The PDK used here is ASAP7 with modified .lib files: the timing, capacitance and power values were changed, while the .lef, .gds and wire RC files are unchanged. All results below are for the modified .lib, and differ from what the original PDK gives.

## config.mk

```make
export PLATFORM = asap7
export DESIGN_NAME = sdram_cmd_fifo
export DESIGN_NICKNAME = d
export VERILOG_FILES = /design/src/rtl/sdram_cmd_fifo.sv
export SDC_FILE = /design/constraint.sdc
export NUM_CORES = 1
export LEC_CHECK = 0
export BC_NLDM_LIB_FILES = /design/modified/asap7sc7p5t_AO_RVT_FF_nldm_211120.lib /design/modified/asap7sc7p5t_INVBUF_RVT_FF_nldm_220122.lib /design/modified/asap7sc7p5t_OA_RVT_FF_nldm_211120.lib /design/modified/asap7sc7p5t_SIMPLE_RVT_FF_nldm_211120.lib /design/modified/asap7sc7p5t_SEQ_RVT_FF_nldm_220123.lib
export BUFFER_PORTS_ARGS = -buffer_cell BUFx2_ASAP7_75t_R
export CORE_MARGIN = 0.5
export CORE_UTILIZATION = 30
export CORNER = BC
export CTS_CLUSTER_SIZE = 10
export DETAILED_ROUTE_END_ITERATION = 8
export PLACE_DENSITY_LB_ADDON = 0.15
export SYNTH_ARGS = -nofsm -noshare
export SYNTH_HDL_FRONTEND = slang
export SYNTH_SLANG_ARGS = --single-unit
```

## constraint.sdc

```tcl
# times in ps, capacitances in fF
create_clock -name clk_i -period 200 [get_ports clk_i]
set_clock_uncertainty 20 [all_clocks]
set_input_delay 20 -clock clk_i [delete_from_list [all_inputs] [get_ports clk_i]]
set_output_delay 20 -clock clk_i [all_outputs]
set_load 2 [all_outputs]
```

## src/rtl/sdram_cmd_fifo.sv

```systemverilog
// Purpose: command FIFO between the request source and the SDRAM controller. The head entry appears at the output without a read cycle.
// Latency: a push into an empty FIFO shows up on m_valid_o/m_cmd_o one cycle later. No command passes straight from input to output in the same cycle.
// Backpressure: s_ready_o comes only from the registered occupancy, so a pop does not free a full FIFO until the next cycle.

package sdram_cmd_pkg;
  typedef struct packed {
    logic        rw;
    logic [23:0] addr;
    logic [15:0] wdata;
    logic        auto_precharge_en;
  } sdram_cmd_t;
endpackage

module sdram_cmd_fifo
  import sdram_cmd_pkg::*;
#(
  parameter int DEPTH       = 8,
  parameter int AFULL_LEVEL = 6
) (
  input  logic                   clk_i,
  input  logic                   rstn_i,
  input  logic                   flush_i,
  input  logic                   s_valid_i,
  output logic                   s_ready_o,
  input  sdram_cmd_t             s_cmd_i,
  output logic                   m_valid_o,
  input  logic                   m_ready_i,
  output sdram_cmd_t             m_cmd_o,
  output logic [$clog2(DEPTH):0] count_o,
  output logic                   almost_full_o,
  output logic                   empty_o
);

  localparam int AW = $clog2(DEPTH);
  localparam int CW = AW + 1;

  logic [AW-1:0] wr_ptr;
  logic [AW-1:0] rd_ptr;
  logic [CW-1:0] count;
  logic          push;
  logic          pop;

  // Data storage is left unreset so it maps onto plain registers or RAM.
  sdram_cmd_t    mem [DEPTH];

  // Handshakes and flags all come from the registered count. Neither
  // s_valid_i nor m_ready_i has a combinational path to any ready, valid or flag output.
  assign s_ready_o     = (count != CW'(DEPTH));
  assign m_valid_o     = (count != '0);
  assign empty_o       = (count == '0);
  assign almost_full_o = (count >= CW'(AFULL_LEVEL));
  assign count_o       = count;
  assign push          = s_valid_i && s_ready_o;
  assign pop           = m_valid_o && m_ready_i;

  // First-word fall-through: the output always shows the entry at the read pointer.
  assign m_cmd_o = mem[rd_ptr];

  // Update the pointers and the occupancy. Flush overrides any push or pop in the same cycle.
  always_ff @(posedge clk_i or negedge rstn_i) begin
    if (!rstn_i) begin
      wr_ptr <= '0;
      rd_ptr <= '0;
      count  <= '0;
    end else if (flush_i) begin
      wr_ptr <= '0;
      rd_ptr <= '0;
      count  <= '0;
    end else begin
      if (push) begin
        wr_ptr <= wr_ptr + AW'(1);
      end
      if (pop) begin
        rd_ptr <= rd_ptr + AW'(1);
      end
      case ({push, pop})
        2'b10:   count <= count + CW'(1);
        2'b01:   count <= count - CW'(1);
        default: count <= count;
      endcase
    end
  end

  // Write the accepted command. A command offered during a flush is dropped.
  always_ff @(posedge clk_i) begin
    if (push && !flush_i) begin
      mem[wr_ptr] <= s_cmd_i;
    end
  end

endmodule

```

## asap7_excerpts/config.mk

```make
# Some lines of asap7/config.mk
# The design's config.mk overrides what is set with ?=.
export DONT_USE_CELLS          = *x1p*_ASAP7* *xp*_ASAP7*
export DONT_USE_CELLS          += SDF* ICG*
export IO_PLACER_H             ?= M4
export IO_PLACER_V             ?= M5
export MIN_ROUTING_LAYER       ?= M2
export MIN_CLK_ROUTING_LAYER   ?= M4
export MAX_ROUTING_LAYER       ?= M7
```

## asap7_excerpts/tech.lef

```lef
# Some lines of asap7/lef/asap7_tech_1x_201209.lef
LAYER M1
  TYPE ROUTING ;
  DIRECTION VERTICAL ;
  PITCH 0.036 ;
  WIDTH 0.018 ;
END M1
LAYER M2
  TYPE ROUTING ;
  DIRECTION HORIZONTAL ;
  WIDTH 0.018 ;
  PITCH 0.045 0.036 ;
END M2
LAYER M3
  TYPE ROUTING ;
  DIRECTION VERTICAL ;
  PITCH 0.036 ;
  WIDTH 0.018 ;
END M3
LAYER M4
  TYPE ROUTING ;
  DIRECTION HORIZONTAL ;
  PITCH 0.048 ;
  WIDTH 0.024 ;
END M4
LAYER M5
  TYPE ROUTING ;
  DIRECTION VERTICAL ;
  PITCH 0.048 ;
  WIDTH 0.024 ;
END M5
LAYER M6
  TYPE ROUTING ;
  DIRECTION HORIZONTAL ;
  PITCH 0.064 ;
  WIDTH 0.032 ;
END M6
LAYER M7
  TYPE ROUTING ;
  DIRECTION VERTICAL ;
  PITCH 0.064 ;
  WIDTH 0.032 ;
  TYPE ROUTING ;
  DIRECTION VERTICAL ;
END M7
# Some lines of asap7/lef/asap7sc7p5t_28_R_1x_220121a.lef
SITE asap7sc7p5t
  CLASS CORE ;
  SIZE 0.054 BY 0.270 ;
END asap7sc7p5t
```

## asap7_excerpts/setRC.tcl

```tcl
# Some lines of asap7/setRC.tcl
# kohm/um and fF/um, for estimates until the routed wires are extracted.
set_layer_rc -layer M2 -resistance 4.62311E-02 -capacitance 1.84542E-01
set_layer_rc -layer M3 -resistance 3.63251E-02 -capacitance 1.53955E-01
set_layer_rc -layer M4 -resistance 2.03083E-02 -capacitance 1.89434E-01
set_layer_rc -layer M5 -resistance 1.93005E-02 -capacitance 1.71593E-01
set_layer_rc -layer M6 -resistance 1.18619E-02 -capacitance 1.76146E-01
set_layer_rc -layer M7 -resistance 1.25311E-02 -capacitance 1.47030E-01
set_wire_rc -signal -resistance 3.23151E-02 -capacitance 1.73323E-01
set_wire_rc -clock -resistance 5.13971E-02 -capacitance 1.44549E-01
```

## asap7_excerpts/modified/cells.lib

```liberty
/* modified .lib (not the original values) */
/* An excerpt, not the whole library; the values are the modified ones that the flow read. Cells:
   for some kinds of gate, the type with the most instances after synthesis. It also covers part of
   the worst setup path after layout. Some of that path's arcs have their delay table, with only the
   index points near the path's slews and loads. Of an arc's conditions, only those that set its
   delay on the path are kept. The other tables are samples, cut to their first index points. Units
   and nominal conditions, the same in each file, are given once. Other cells, attributes and tables
   are omitted. */
/* /design/modified/asap7sc7p5t_AO_RVT_FF_nldm_211120.lib (modified) */
library (asap7sc7p5t_AO_RVT_FF_nldm_211120) {
  delay_model : table_lookup;
  capacitive_load_unit (1,ff);
  leakage_power_unit : "1pW";
  time_unit : "1ps";
  voltage_unit : "1V";
  input_threshold_pct_fall : 50;
  input_threshold_pct_rise : 50;
  nom_voltage : 0.77;
  output_threshold_pct_fall : 50;
  output_threshold_pct_rise : 50;
  slew_lower_threshold_pct_fall : 10;
  slew_lower_threshold_pct_rise : 10;
  slew_upper_threshold_pct_fall : 90;
  slew_upper_threshold_pct_rise : 90;
  lu_table_template (delay_template_7x7_x1) {
    variable_1 : input_net_transition;
    variable_2 : total_output_net_capacitance;
  }
  cell (AO21x1_ASAP7_75t_R) {
    area : 0.08748;
    leakage_power () {
      value : 185.354;
    }
    pin (Y) {
      direction : output;
      function : "(A1 * A2) + (B)";
      max_capacitance : 46.08;
      timing () {
        related_pin : "A1";
        timing_sense : positive_unate;
        timing_type : combinational;
        cell_rise (delay_template_7x7_x1) {
          index_1 ("5, 10");
          index_2 ("0.72, 1.44");
          values ( \
            "11.8133, 13.9926", \
            "12.6544, 14.8373" \
          );
        }
      }
    }
    pin (A1) {
      direction : input;
      capacitance : 0.477406;
    }
    pin (A2) {
      direction : input;
      capacitance : 0.488313;
    }
    pin (B) {
      direction : input;
      capacitance : 0.488537;
    }
  }
}
/* /design/modified/asap7sc7p5t_INVBUF_RVT_FF_nldm_220122.lib (modified) */
library (asap7sc7p5t_INVBUF_RVT_FF_nldm_211120) {
  lu_table_template (delay_template_7x7_x1) {
    variable_1 : input_net_transition;
    variable_2 : total_output_net_capacitance;
  }
  cell (BUFx2_ASAP7_75t_R) {
    area : 0.0729;
    leakage_power () {
      value : 173.087;
    }
    pin (Y) {
      direction : output;
      function : "A";
      max_capacitance : 92.16;
    }
    pin (A) {
      direction : input;
      capacitance : 0.496256;
    }
  }
  cell (BUFx3_ASAP7_75t_R) {
    area : 0.08748;
    pin (Y) {
      direction : output;
      function : "A";
      max_capacitance : 92.16;
      timing () {
        related_pin : "A";
        timing_sense : positive_unate;
        timing_type : combinational;
        cell_fall (delay_template_7x7_x1) {
          index_1 ("5, 10");
          index_2 ("1.44, 2.88, 5.76");
          values ( \
            "10.9578, 12.4071, 14.8519", \
            "12.4103, 13.8607, 16.2994" \
          );
        }
      }
    }
    pin (A) {
      direction : input;
      capacitance : 0.596421;
    }
  }
  cell (INVx1_ASAP7_75t_R) {
    area : 0.04374;
    leakage_power () {
      value : 72.408;
    }
    pin (Y) {
      direction : output;
      function : "!A";
      max_capacitance : 46.08;
      timing () {
        related_pin : "A";
        timing_sense : negative_unate;
        timing_type : combinational;
        cell_rise (delay_template_7x7_x1) {
          index_1 ("5, 10");
          index_2 ("0.72, 1.44");
          values ( \
            "3.55216, 4.90282", \
            "4.56302, 6.05296" \
          );
        }
      }
    }
    pin (A) {
      direction : input;
      capacitance : 0.731576;
    }
  }
}
/* /design/modified/asap7sc7p5t_OA_RVT_FF_nldm_211120.lib (modified) */
library (asap7sc7p5t_OA_RVT_FF_nldm_211120) {
  lu_table_template (delay_template_7x7_x1) {
    variable_1 : input_net_transition;
    variable_2 : total_output_net_capacitance;
  }
  power_lut_template (power_template_7x7_x1) {
    variable_1 : input_transition_time;
    variable_2 : total_output_net_capacitance;
  }
  cell (OA211x2_ASAP7_75t_R) {
    area : 0.11664;
    pin (Y) {
      direction : output;
      function : "(A1 * B * C) + (A2 * B * C)";
      max_capacitance : 92.16;
      timing () {
        related_pin : "C";
        timing_sense : positive_unate;
        timing_type : combinational;
        when : "(A1 * A2 * B)";
        cell_fall (delay_template_7x7_x1) {
          index_1 ("5, 10, 20");
          index_2 ("1.44, 2.88, 5.76");
          values ( \
            "26.6008, 29.4471, 33.9693", \
            "28.0972, 30.9565, 35.4912", \
            "31.3123, 34.1764, 38.6963" \
          );
        }
      }
    }
    pin (A1) {
      direction : input;
      capacitance : 0.416698;
    }
    pin (A2) {
      direction : input;
      capacitance : 0.439223;
    }
    pin (B) {
      direction : input;
      capacitance : 0.336503;
    }
    pin (C) {
      direction : input;
      capacitance : 0.344391;
    }
  }
  cell (OA21x2_ASAP7_75t_R) {
    area : 0.10206;
    leakage_power () {
      value : 214.291;
    }
    pin (Y) {
      direction : output;
      function : "(A1 * B) + (A2 * B)";
      max_capacitance : 92.16;
      timing () {
        related_pin : "B";
        timing_sense : positive_unate;
        timing_type : combinational;
        when : "(A1 * A2)";
        cell_fall (delay_template_7x7_x1) {
          index_1 ("5, 10, 20");
          index_2 ("1.44, 2.88");
          values ( \
            "12.2183, 14.2606", \
            "13.8525, 15.8694", \
            "16.8488, 18.9023" \
          );
        }
      }
      internal_power () {
        related_pin : "B";
        when : "(!A1 * A2)";
        rise_power (power_template_7x7_x1) {
          index_1 ("5, 10");
          index_2 ("1.44, 2.88, 5.76");
          values ( \
            "0.201201, 0.210512, 0.220888", \
            "0.195734, 0.204427, 0.215354" \
          );
        }
      }
    }
    pin (A1) {
      direction : input;
      capacitance : 0.476135;
    }
    pin (A2) {
      direction : input;
      capacitance : 0.499337;
    }
    pin (B) {
      direction : input;
      capacitance : 0.489967;
    }
  }
}
/* /design/modified/asap7sc7p5t_SIMPLE_RVT_FF_nldm_211120.lib (modified) */
library (asap7sc7p5t_SIMPLE_RVT_FF_nldm_250407) {
  lu_table_template (delay_template_7x7) {
    variable_1 : input_net_transition;
    variable_2 : total_output_net_capacitance;
  }
  power_lut_template (power_template_7x7) {
    variable_1 : input_transition_time;
    variable_2 : total_output_net_capacitance;
  }
  cell (AND4x1_ASAP7_75t_R) {
    area : 0.10206;
    cell_leakage_power : 65.7169;
    leakage_power () {
      value : 65.7169;
    }
    pin (Y) {
      direction : output;
      function : "(A * B * C * D)";
      max_capacitance : 46.08;
      timing () {
        related_pin : "A";
        timing_sense : positive_unate;
        timing_type : combinational;
        cell_rise (delay_template_7x7) {
          index_1 ("5, 10, 20");
          index_2 ("0.72, 1.44, 2.88");
          values ( \
            "12.5626, 14.4669, 17.6636", \
            "13.3267, 15.2301, 18.4188", \
            "15.0368, 16.9316, 20.1107" \
          );
        }
      }
    }
    pin (A) {
      direction : input;
      capacitance : 0.664166;
    }
    pin (B) {
      direction : input;
      capacitance : 0.619998;
    }
    pin (C) {
      direction : input;
      capacitance : 0.618232;
    }
    pin (D) {
      direction : input;
      capacitance : 0.636357;
    }
  }
  cell (FAx1_ASAP7_75t_R) {
    area : 0.20412;
    cell_leakage_power : 340.306;
    leakage_power () {
      value : 340.306;
    }
    pin (CON) {
      direction : output;
      function : "(!A * !B) + (!A * !CI) + (!B * !CI)";
      max_capacitance : 46.08;
      timing () {
        related_pin : "A";
        timing_sense : negative_unate;
        timing_type : combinational;
        cell_rise (delay_template_7x7) {
          index_1 ("5, 10, 20");
          index_2 ("0.72, 1.44, 2.88");
          values ( \
            "15.1698, 19.2521, 27.3269", \
            "16.6324, 20.7284, 28.8273", \
            "19.308, 23.4038, 31.523" \
          );
        }
      }
    }
    pin (SN) {
      direction : output;
      function : "(A * B * !CI) + (A * !B * CI) + (!A * B * CI) + (!A * !B * !CI)";
      max_capacitance : 46.08;
    }
    pin (A) {
      direction : input;
      capacitance : 1.51203;
    }
    pin (B) {
      direction : input;
      capacitance : 1.65907;
    }
    pin (CI) {
      direction : input;
      capacitance : 1.22195;
    }
  }
  cell (NAND2x1_ASAP7_75t_R) {
    area : 0.08748;
    cell_leakage_power : 113.916;
    leakage_power () {
      value : 113.916;
    }
    pin (Y) {
      direction : output;
      function : "(!A) + (!B)";
      max_capacitance : 46.08;
      internal_power () {
        related_pin : "B";
        rise_power (power_template_7x7) {
          index_1 ("5, 10");
          index_2 ("0.72, 1.44");
          values ( \
            "0.173525, 0.189719", \
            "0.158265, 0.172315" \
          );
        }
      }
    }
    pin (A) {
      direction : input;
      capacitance : 1.15451;
    }
    pin (B) {
      direction : input;
      capacitance : 1.15619;
    }
  }
  cell (NAND2x2_ASAP7_75t_R) {
    area : 0.1458;
    pin (Y) {
      direction : output;
      function : "(!A) + (!B)";
      max_capacitance : 92.16;
      timing () {
        related_pin : "B";
        timing_sense : negative_unate;
        timing_type : combinational;
        cell_fall (delay_template_7x7) {
          index_1 ("5, 10");
          index_2 ("1.44, 2.88");
          values ( \
            "5.7674, 7.48225", \
            "7.03384, 9.0884" \
          );
        }
      }
    }
    pin (A) {
      direction : input;
      capacitance : 2.24603;
    }
    pin (B) {
      direction : input;
      capacitance : 2.37728;
    }
  }
  cell (NOR2x1_ASAP7_75t_R) {
    area : 0.08748;
    cell_leakage_power : 66.5157;
    leakage_power () {
      value : 66.5157;
    }
    pin (Y) {
      direction : output;
      function : "(!A * !B)";
      max_capacitance : 46.08;
      timing () {
        related_pin : "A";
        timing_sense : negative_unate;
        timing_type : combinational;
        cell_rise (delay_template_7x7) {
          index_1 ("5, 10");
          index_2 ("0.72, 1.44");
          values ( \
            "6.72714, 8.60009", \
            "7.93548, 9.86821" \
          );
        }
      }
    }
    pin (A) {
      direction : input;
      capacitance : 1.20928;
    }
    pin (B) {
      direction : input;
      capacitance : 1.22565;
    }
  }
  cell (OR3x1_ASAP7_75t_R) {
    area : 0.08748;
    cell_leakage_power : 129.596;
    leakage_power () {
      value : 129.596;
    }
    pin (Y) {
      direction : output;
      function : "(A) + (B) + (C)";
      max_capacitance : 46.08;
      timing () {
        related_pin : "B";
        timing_sense : positive_unate;
        timing_type : combinational;
        cell_fall (delay_template_7x7) {
          index_1 ("5, 10, 20");
          index_2 ("0.72, 1.44");
          values ( \
            "17.8717, 20.2567", \
            "18.8556, 21.2343", \
            "20.9016, 23.2784" \
          );
        }
      }
    }
    pin (A) {
      direction : input;
      capacitance : 0.614473;
    }
    pin (B) {
      direction : input;
      capacitance : 0.576396;
    }
    pin (C) {
      direction : input;
      capacitance : 0.607492;
    }
  }
  cell (TIEHIx1_ASAP7_75t_R) {
    area : 0.04374;
    cell_leakage_power : 1.65186;
    leakage_power () {
      value : 1.65186;
    }
    pin (H) {
      direction : output;
      function : "1";
    }
  }
  cell (XNOR2x2_ASAP7_75t_R) {
    area : 0.16038;
    cell_leakage_power : 183.694;
    leakage_power () {
      value : 183.694;
    }
    pin (Y) {
      direction : output;
      function : "(A * B) + (!A * !B)";
      max_capacitance : 92.16;
      timing () {
        related_pin : "A";
        timing_sense : non_unate;
        timing_type : combinational;
        cell_rise (delay_template_7x7) {
          index_1 ("5, 10");
          index_2 ("1.44, 2.88, 5.76");
          values ( \
            "16.7956, 18.6322, 21.9295", \
            "17.7315, 19.5724, 22.8665" \
          );
        }
      }
    }
    pin (A) {
      direction : input;
      capacitance : 1.17964;
    }
    pin (B) {
      direction : input;
      capacitance : 1.10563;
    }
  }
}
/* /design/modified/asap7sc7p5t_SEQ_RVT_FF_nldm_220123.lib (modified) */
library (asap7sc7p5t_SEQ_RVT_FF_nldm_220123) {
  lu_table_template (delay_template_7x7) {
    variable_1 : input_net_transition;
    variable_2 : total_output_net_capacitance;
  }
  power_lut_template (passive_power_template_7x1) {
    variable_1 : input_transition_time;
  }
  cell (DFFASRHQNx1_ASAP7_75t_R) {
    area : 0.37908;
    pin (QN) {
      direction : output;
      function : "IQN";
      max_capacitance : 46.08;
      timing () {
        related_pin : "CLK";
        timing_sense : non_unate;
        timing_type : rising_edge;
        cell_rise (delay_template_7x7) {
          index_1 ("5, 10, 20");
          index_2 ("1.44, 2.88");
          values ( \
            "33.1902, 37.9704", \
            "34.4408, 39.2234", \
            "36.6615, 41.4437" \
          );
        }
      }
    }
    pin (CLK) {
      direction : input;
      capacitance : 0.543404;
    }
    pin (D) {
      direction : input;
      capacitance : 0.673303;
    }
    pin (RESETN) {
      direction : input;
      capacitance : 0.867142;
    }
    pin (SETN) {
      direction : input;
      capacitance : 1.25762;
    }
    ff (IQN,IQNN) {
      clear : "!SETN";
      clocked_on : "CLK";
      next_state : "!D";
      preset : "!RESETN";
    }
  }
  cell (DFFHQNx1_ASAP7_75t_R) {
    area : 0.2916;
    leakage_power () {
      value : 165.768;
    }
    pin (QN) {
      direction : output;
      function : "IQN";
      max_capacitance : 46.08;
    }
    pin (CLK) {
      direction : input;
      capacitance : 0.563771;
      internal_power () {
        when : "(!D * !QN)";
        fall_power (passive_power_template_7x1) {
          index_1 ("5, 10, 20");
          values ( \
            "0.635046, 0.62992, 0.625358" \
          );
        }
      }
    }
    pin (D) {
      direction : input;
      capacitance : 0.671058;
    }
    ff (IQN,IQNN) {
      clocked_on : "CLK";
      next_state : "!D";
    }
  }
}
```

Results with the modified .lib:
* After elaboration in Yosys (flattened, before gate mapping) *
Memory sizes are Yosys's and may differ from the RTL's.
Index checks and enable logic that the tools add are counted.

storage, ports and cells
  input port bits = 47
  output and inout bits = 50
  memories kept = 1
  register bits after elaboration = 10
  memory bits (writable) = 336
  logic and storage cells = 29

memories
  name  words  bits a word  read ports  clocked after Yosys merged registers in  write ports  RTL line  source
  mem   8      42           1           0                                        1            44        sdram_cmd_t mem [DEPTH];

operators by class
  magnitude comparators = 1
  eq/ne operators = 3
  reductions and logical operators = 9
  mux-type cells = 8
  add/subtract/negate cells = 4

operators with widths
  operator             number
  $mux 3               4
  $pmux 4 s2           1
  $add 3x1->3 const B  2
  $add 4x1->4 const B  1
  $ge 4x3->1 const B   1
  $logic_not 4->1      1
  $mux 4               1
  $ne 4x4->1 const B   1
  $reduce_bool 2->1    2
  $reduce_bool 4->1    1
  $sub 4x1->4 const B  1
  $logic_and 1x1->1    3
  $reduce_bool 3->1    1
  $eq 2x1->1 const B   1
  $eq 2x2->1 const B   1
  $mux 1               2
  $logic_not 1->1      1

* Depth between registers and ports, before layout *
  depth in word-level cells = 5
  depth in mapped cells = 10
  gate-level depth less buffers = 8

* Least setup slack after synthesis *
Ideal clock, no wire load.

  path type = register to register
  start = reg count[2], in the netlist count_o[2]
  end = reg count[1], in the netlist count_o[1]
  slack = -19.4 ps
  cell stages (with the launch flop) = 10
  required time = 168.1 ps
  period minus slack after synthesis = 219.4 ps
  arrival = 187.5 ps
  setup time = 11.9 ps
  buffers on the path = 3
  path through = DFFASRHQNx1 -> BUFx4f -> AND4x1 -> OR2x2 -> BUFx3 -> NOR2x1 -> FAx1 -> NAND2x1 -> OA211x2 -> BUFx2

on the way
  cells in the longest elaborated chain, start to end = 5
  elaborated cells between the ends (all ways) = 9
  classes of those cells = eq/ne: 3; mux: 2; reduce/logical: 4

RTL lines
  element                                                 RTL line  source
  start: declaration                                      39        logic [CW-1:0] count;
  start signal: assignment                                77        2'b10: count <= count + CW'(1);
  start signal: assignment                                78        2'b01: count <= count - CW'(1);
  start signal: assignment                                79        default: count <= count;
  $ne 4x4->1 / $reduce_bool 4->1 (equally long branches)  48, 49
  $logic_and 1x1->1, on equally long branches             53, 54
  $eq 2x1->1 / $eq 2x2->1 (equally long branches)         76        case ({push, pop})
  $pmux 4 s2                                              76
  $mux 4                                                  65        end else if (flush_i) begin

Several ways; a longest one is shown, not always the timed one.
A chain may end at the register's enable or synchronous reset.

* The excerpt's cells in the synthesized netlist *
cells by type
  cell                           number  area of all instances (um2)
  DFFHQNx1                       336     97.978
  NAND2x1                        300     26.244
  OA21x2                         212     21.637
  AO21x1                         187     16.359
  NOR2x1                         171     14.959
  INVx1                          140     6.124
  OA211x2                        128     14.930
  BUFx2                          97      7.071
  OR3x1                          45      3.937
  BUFx3                          29      2.537
  DFFASRHQNx1                    10      3.791
  XNOR2x2                        5       0.802
  AND4x1                         5       0.510
  FAx1                           1       0.204
  TIEHIx1                        1       0.044
  types not in the excerpt (13)  157     19.362
  all cells                      1824    236.488

* Cell delays on the worst setup path of the routed design *
Extracted parasitics: loads include the wires, and delays are computed at the effective capacitance, not at the whole load.

launch
  path type = register to output
  launch clock arrival = 58.8 ps

arc by arc
  cell         pins       transitions   wire delay to the input (ps)  input slew (ps)  load capacitance (fF)  cell delay (ps)
  DFFASRHQNx1  CLK to QN  rise to rise  0.0                           7.6              2.35                   36.8
  BUFx6f       A to Y     rise to rise  0.1                           20.0             7.25                   15.7
  BUFx12f      A to Y     rise to rise  0.7                           10.4             13.35                  12.7
  BUFx6f       A to Y     rise to rise  2.4                           13.2             2.27                   11.9
  BUFx12f      A to Y     rise to rise  0.2                           5.2              5.70                   10.4
  NAND2x2      B to Y     rise to fall  0.8                           6.8              0.41                   4.9
  OA211x2      C to Y     fall to fall  0.0                           7.7              0.63                   25.8
  OR3x1        B to Y     fall to fall  0.0                           8.9              0.65                   18.4
  OA21x2       B to Y     fall to fall  0.1                           8.5              1.01                   12.7
  BUFx3        A to Y     fall to fall  0.1                           8.4              2.22                   12.6

end of the path
  arrival = 225.6 ps
  required time = 160.0 ps
  slack = -65.6 ps

Results with the modified .lib:
==> results.cfg <==
[run_status]
outcome = complete, but fails checks
violations = negative setup slack

[pwr]
cellPowerDensity_mw_per_mm2 = 31700
power_w = 0.0101
p_leak_nw = 444
ir_drop_mv = 9.48

[drt]
post_drt_wl_per_cell_um = 2.42
routed_wirelength_mm = 6.14
drtIter0Drc = 320
m2_length_mm = 2.85
routed-wl-m3_mm = 2.86
detail-route-antenna-nets = 0
routed_via_density = 6.89
drc = 0
firstDrtPassIters = 4
m4_length_um = 322
highest-signal-layer = M5
route.vias.total = 17500

[clocking]
numCtsBuffers = 40
clk_latency_ps = 60
root_buffer = BUFx8
cts_tree = done
clock_path_buffers = 3
htree_levels = 2
clkTransAtPathRegs_ps = 9
cts.sinks = 346

[finish]
layout.nets = 2318
stdcell_area_um2 = 318
post_layout_nonfiller_instances = 2533
multi_input_area_um2 = 126
syn2layout_area_growth_pct = 34.7
antenna_cells = 0
fillers = 3842
register_area_um2 = 102
drive_gt1_frac = 0.544

[sta]
holdWs_ps = 4.42
setup_viol = 370
relSlewSlack = 0.702
tightest_slew_ps = 95.2
slew_viol_final = 0
rsz0062_at_grt = yes
fmax_mhz = 3770
finalCritPeriodShare = 1.33
fin_ws_ps = -65.6
hold_viol_final = 0
setup_tns_ps = -6326
period_needed_ps = 266

[critical_path]
max_stage_delay_ps = 37
worst-r2r-cell-count = 9
r2r_slack_ps = -21
end_kind = output pin
reg2reg_to = mem[2][28]$_DFFE_PP_
worstSetupStartpoint = rd_ptr[0]$_DFFE_PN0P_
crit_arrival_ps = 226
crit_fanout = 7
worstSetupPathType = flip-flop to output pin
cp_slowest_cell = DFFASRHQNx1
critPathLaunchType = flip-flop
worst_ep_required_time_ps = 160
crit_chain = BUFx6f > BUFx12f > BUFx6f > BUFx12f > NAND2x2 > OA211x2 > OR3x1 > OA21x2 > BUFx3
reg2reg_from = count_o[1]$_DFFE_PN0P_
cp-endpoint = m_cmd_o[22]

[yosys]
synth_fa_ha_area_frac = 0.000863
yosysWarnings = 1
synth.cell_area_um2 = 236
synthCells = 1824
synth_xor_area_frac = 0.00339
async_flop_share = 0.0289
synth-simple-area-share = 0.218
yosysUniqueCellTypes = 28
synth_comb_area_leader = compound AO/OA/AOI/OAI gates
synth_compound_area_frac = 0.257
postSynthAreaPerCell_um2 = 0.130
synth-main-ff-cell = DFFHQNx1
ys_ff_latch = 346
synth_seq_area_share = 0.430

[die]
row_count = 103
io_pins = 97
fp.coreArea_um2 = 779
die-area_um2 = 845
die_w_um = 29.1
dieHeight_um = 29.1
start_util = 0.303

[global_routing]
grt_max_degree = 43
grt_first_pass_wirelength_mm = 8.63
grt_overflow = 0
grt_pass1_vias = 15500
grt.total_usage = 0.0804

[placed_design]
dp.final_hpwl_mm = 3.52
dp.cells = 2175
finalWeightedCongestion = 0.531
dpl_cell_area_um2 = 254
io_buffers = 96

[job]
max_cap_violations = 0

[worst_hold_path]
hold_path.class = input port to flip-flop
## kinds of logic after synthesis
kind of cell | after synthesis
and+or+nand+nor | 582
adders and majority gates | 1
other | 1
DFF | 346
buffers and inverters | 292
xor gates and xnor gates | 5
AOI/OAI and AO/OA | 597
## through the flow
step,setup slack (ps),util
CTS,-68.2,0.382
floorplan,-8.25,-
global route,-75.0,0.409
global placement,-9.52,0.326
finish,-65.6,0.409
detailed placement,-11.5,0.326
## layout by cell type (no fill, tap or decap), types with 10 or more instances in the layout
master       count
DFFHQNx1       336
BUFx2          274
OA21x2         213
AO21x1         187
NAND2x2        155
NAND2x1        145
INVx1          138
OA211x2        128
NOR2x1         114
BUFx3           83
BUFx12f         82
BUFx6f          73
NOR2x2          57
OR3x1           45
OR2x2           44
OAI21x1         44
BUFx16f         36
AO21x2          25
BUFx4           22
BUFx4f          15
DFFASRHQNx1     10
TIEHIx1         10
## per-layer routing
layer / GRT usage / vias up
M1: - / 6872
M2: 0.209 / 9891
M3: 0.154 / 583
M4: 0.0162 / 116
M5: 0.0132 / 0
M6: 0 / 0
M7: 0 / -
## critical path, delay by kind of cell, from the launching register on
kind | cells | cell delay, ps
compound gates | 2 | 39
buf+inv | 5 | 63
flops | 1 | 37
simple gates | 2 | 23
## sequential cells by signal, summed over array words and instances (netlist names)
| name | flops |
|---|---|
| mem | 336 |
| count_o | 4 |
| rd_ptr | 3 |
| wr_ptr | 3 |
## cells in the mapped netlist, types with 4 or more instances
library cell  instances  area, µm²
OR2x2                44       3.85
AND2x2                5      0.437
NOR2x1              171       15.0
AO21x2               25       2.55
OR5x1                 4      0.467
OA21x2              212       21.6
INVx1               140       6.12
XNOR2x2               5      0.802
NAND2x1             300       26.2
AND4x1                5      0.510
AND3x1                5      0.437
DFFASRHQNx1          10       3.79
BUFx12f              16       4.20
BUFx6f                9       1.31
AO21x1              187       16.4
DFFHQNx1            336       98.0
BUFx2                97       7.07
OAI21x1              44       5.13
BUFx3                29       2.54
OR3x1                45       3.94
OA211x2             128       14.9
## final cells by class
type | instances | share of cell area
Tap cell | 258 | 0.0236
Inverter | 140 | 0.0193
Clock buffer | 47 | 0.0415
Tie cell | 10 | 0.00137
Multi-Input combinational cell | 1188 | 0.397
Timing Repair Buffer | 544 | 0.198
Sequential cell | 346 | 0.320
## power breakdown
| part | internal [W] | switching (W) |
|---|---|---|
| logic | 0.00226 | 0.00170 |
| clock network | 0.00140 | 0.00108 |
| registers | 0.00309 | 0.000566 |
| total | 0.00674 | 0.00335 |
## worst min path at each step
stage	startpoint	endpoint	slack, ps	cells past startpoint
finish	s_cmd_i[22]	mem[0][22]$_DFFE_PP_	4	6
global route	s_cmd_i[22]	mem[0][22]$_DFFE_PP_	2	6
CTS	s_cmd_i[20]	mem[4][20]$_DFFE_PP_	0.03	6
detailed placement	rstn_i	count_o[3]$_DFFE_PN0P_	7	1
global placement	rstn_i	count_o[3]$_DFFE_PN0P_	7	1
floorplan	rstn_i	count_o[0]$_DFFE_PN0P_	-14	0
## repair_timing
action,in CTS,in global routing
endpoints found under the setup margin,287,341
pin swaps,24,30
hold endpoints to repair,356,0
gates cloned,25,31
gates resized for setup,184,267
hold buffers,203,0
setup buffers,15,44
Note: power is estimated with default switching activity, not from simulation.
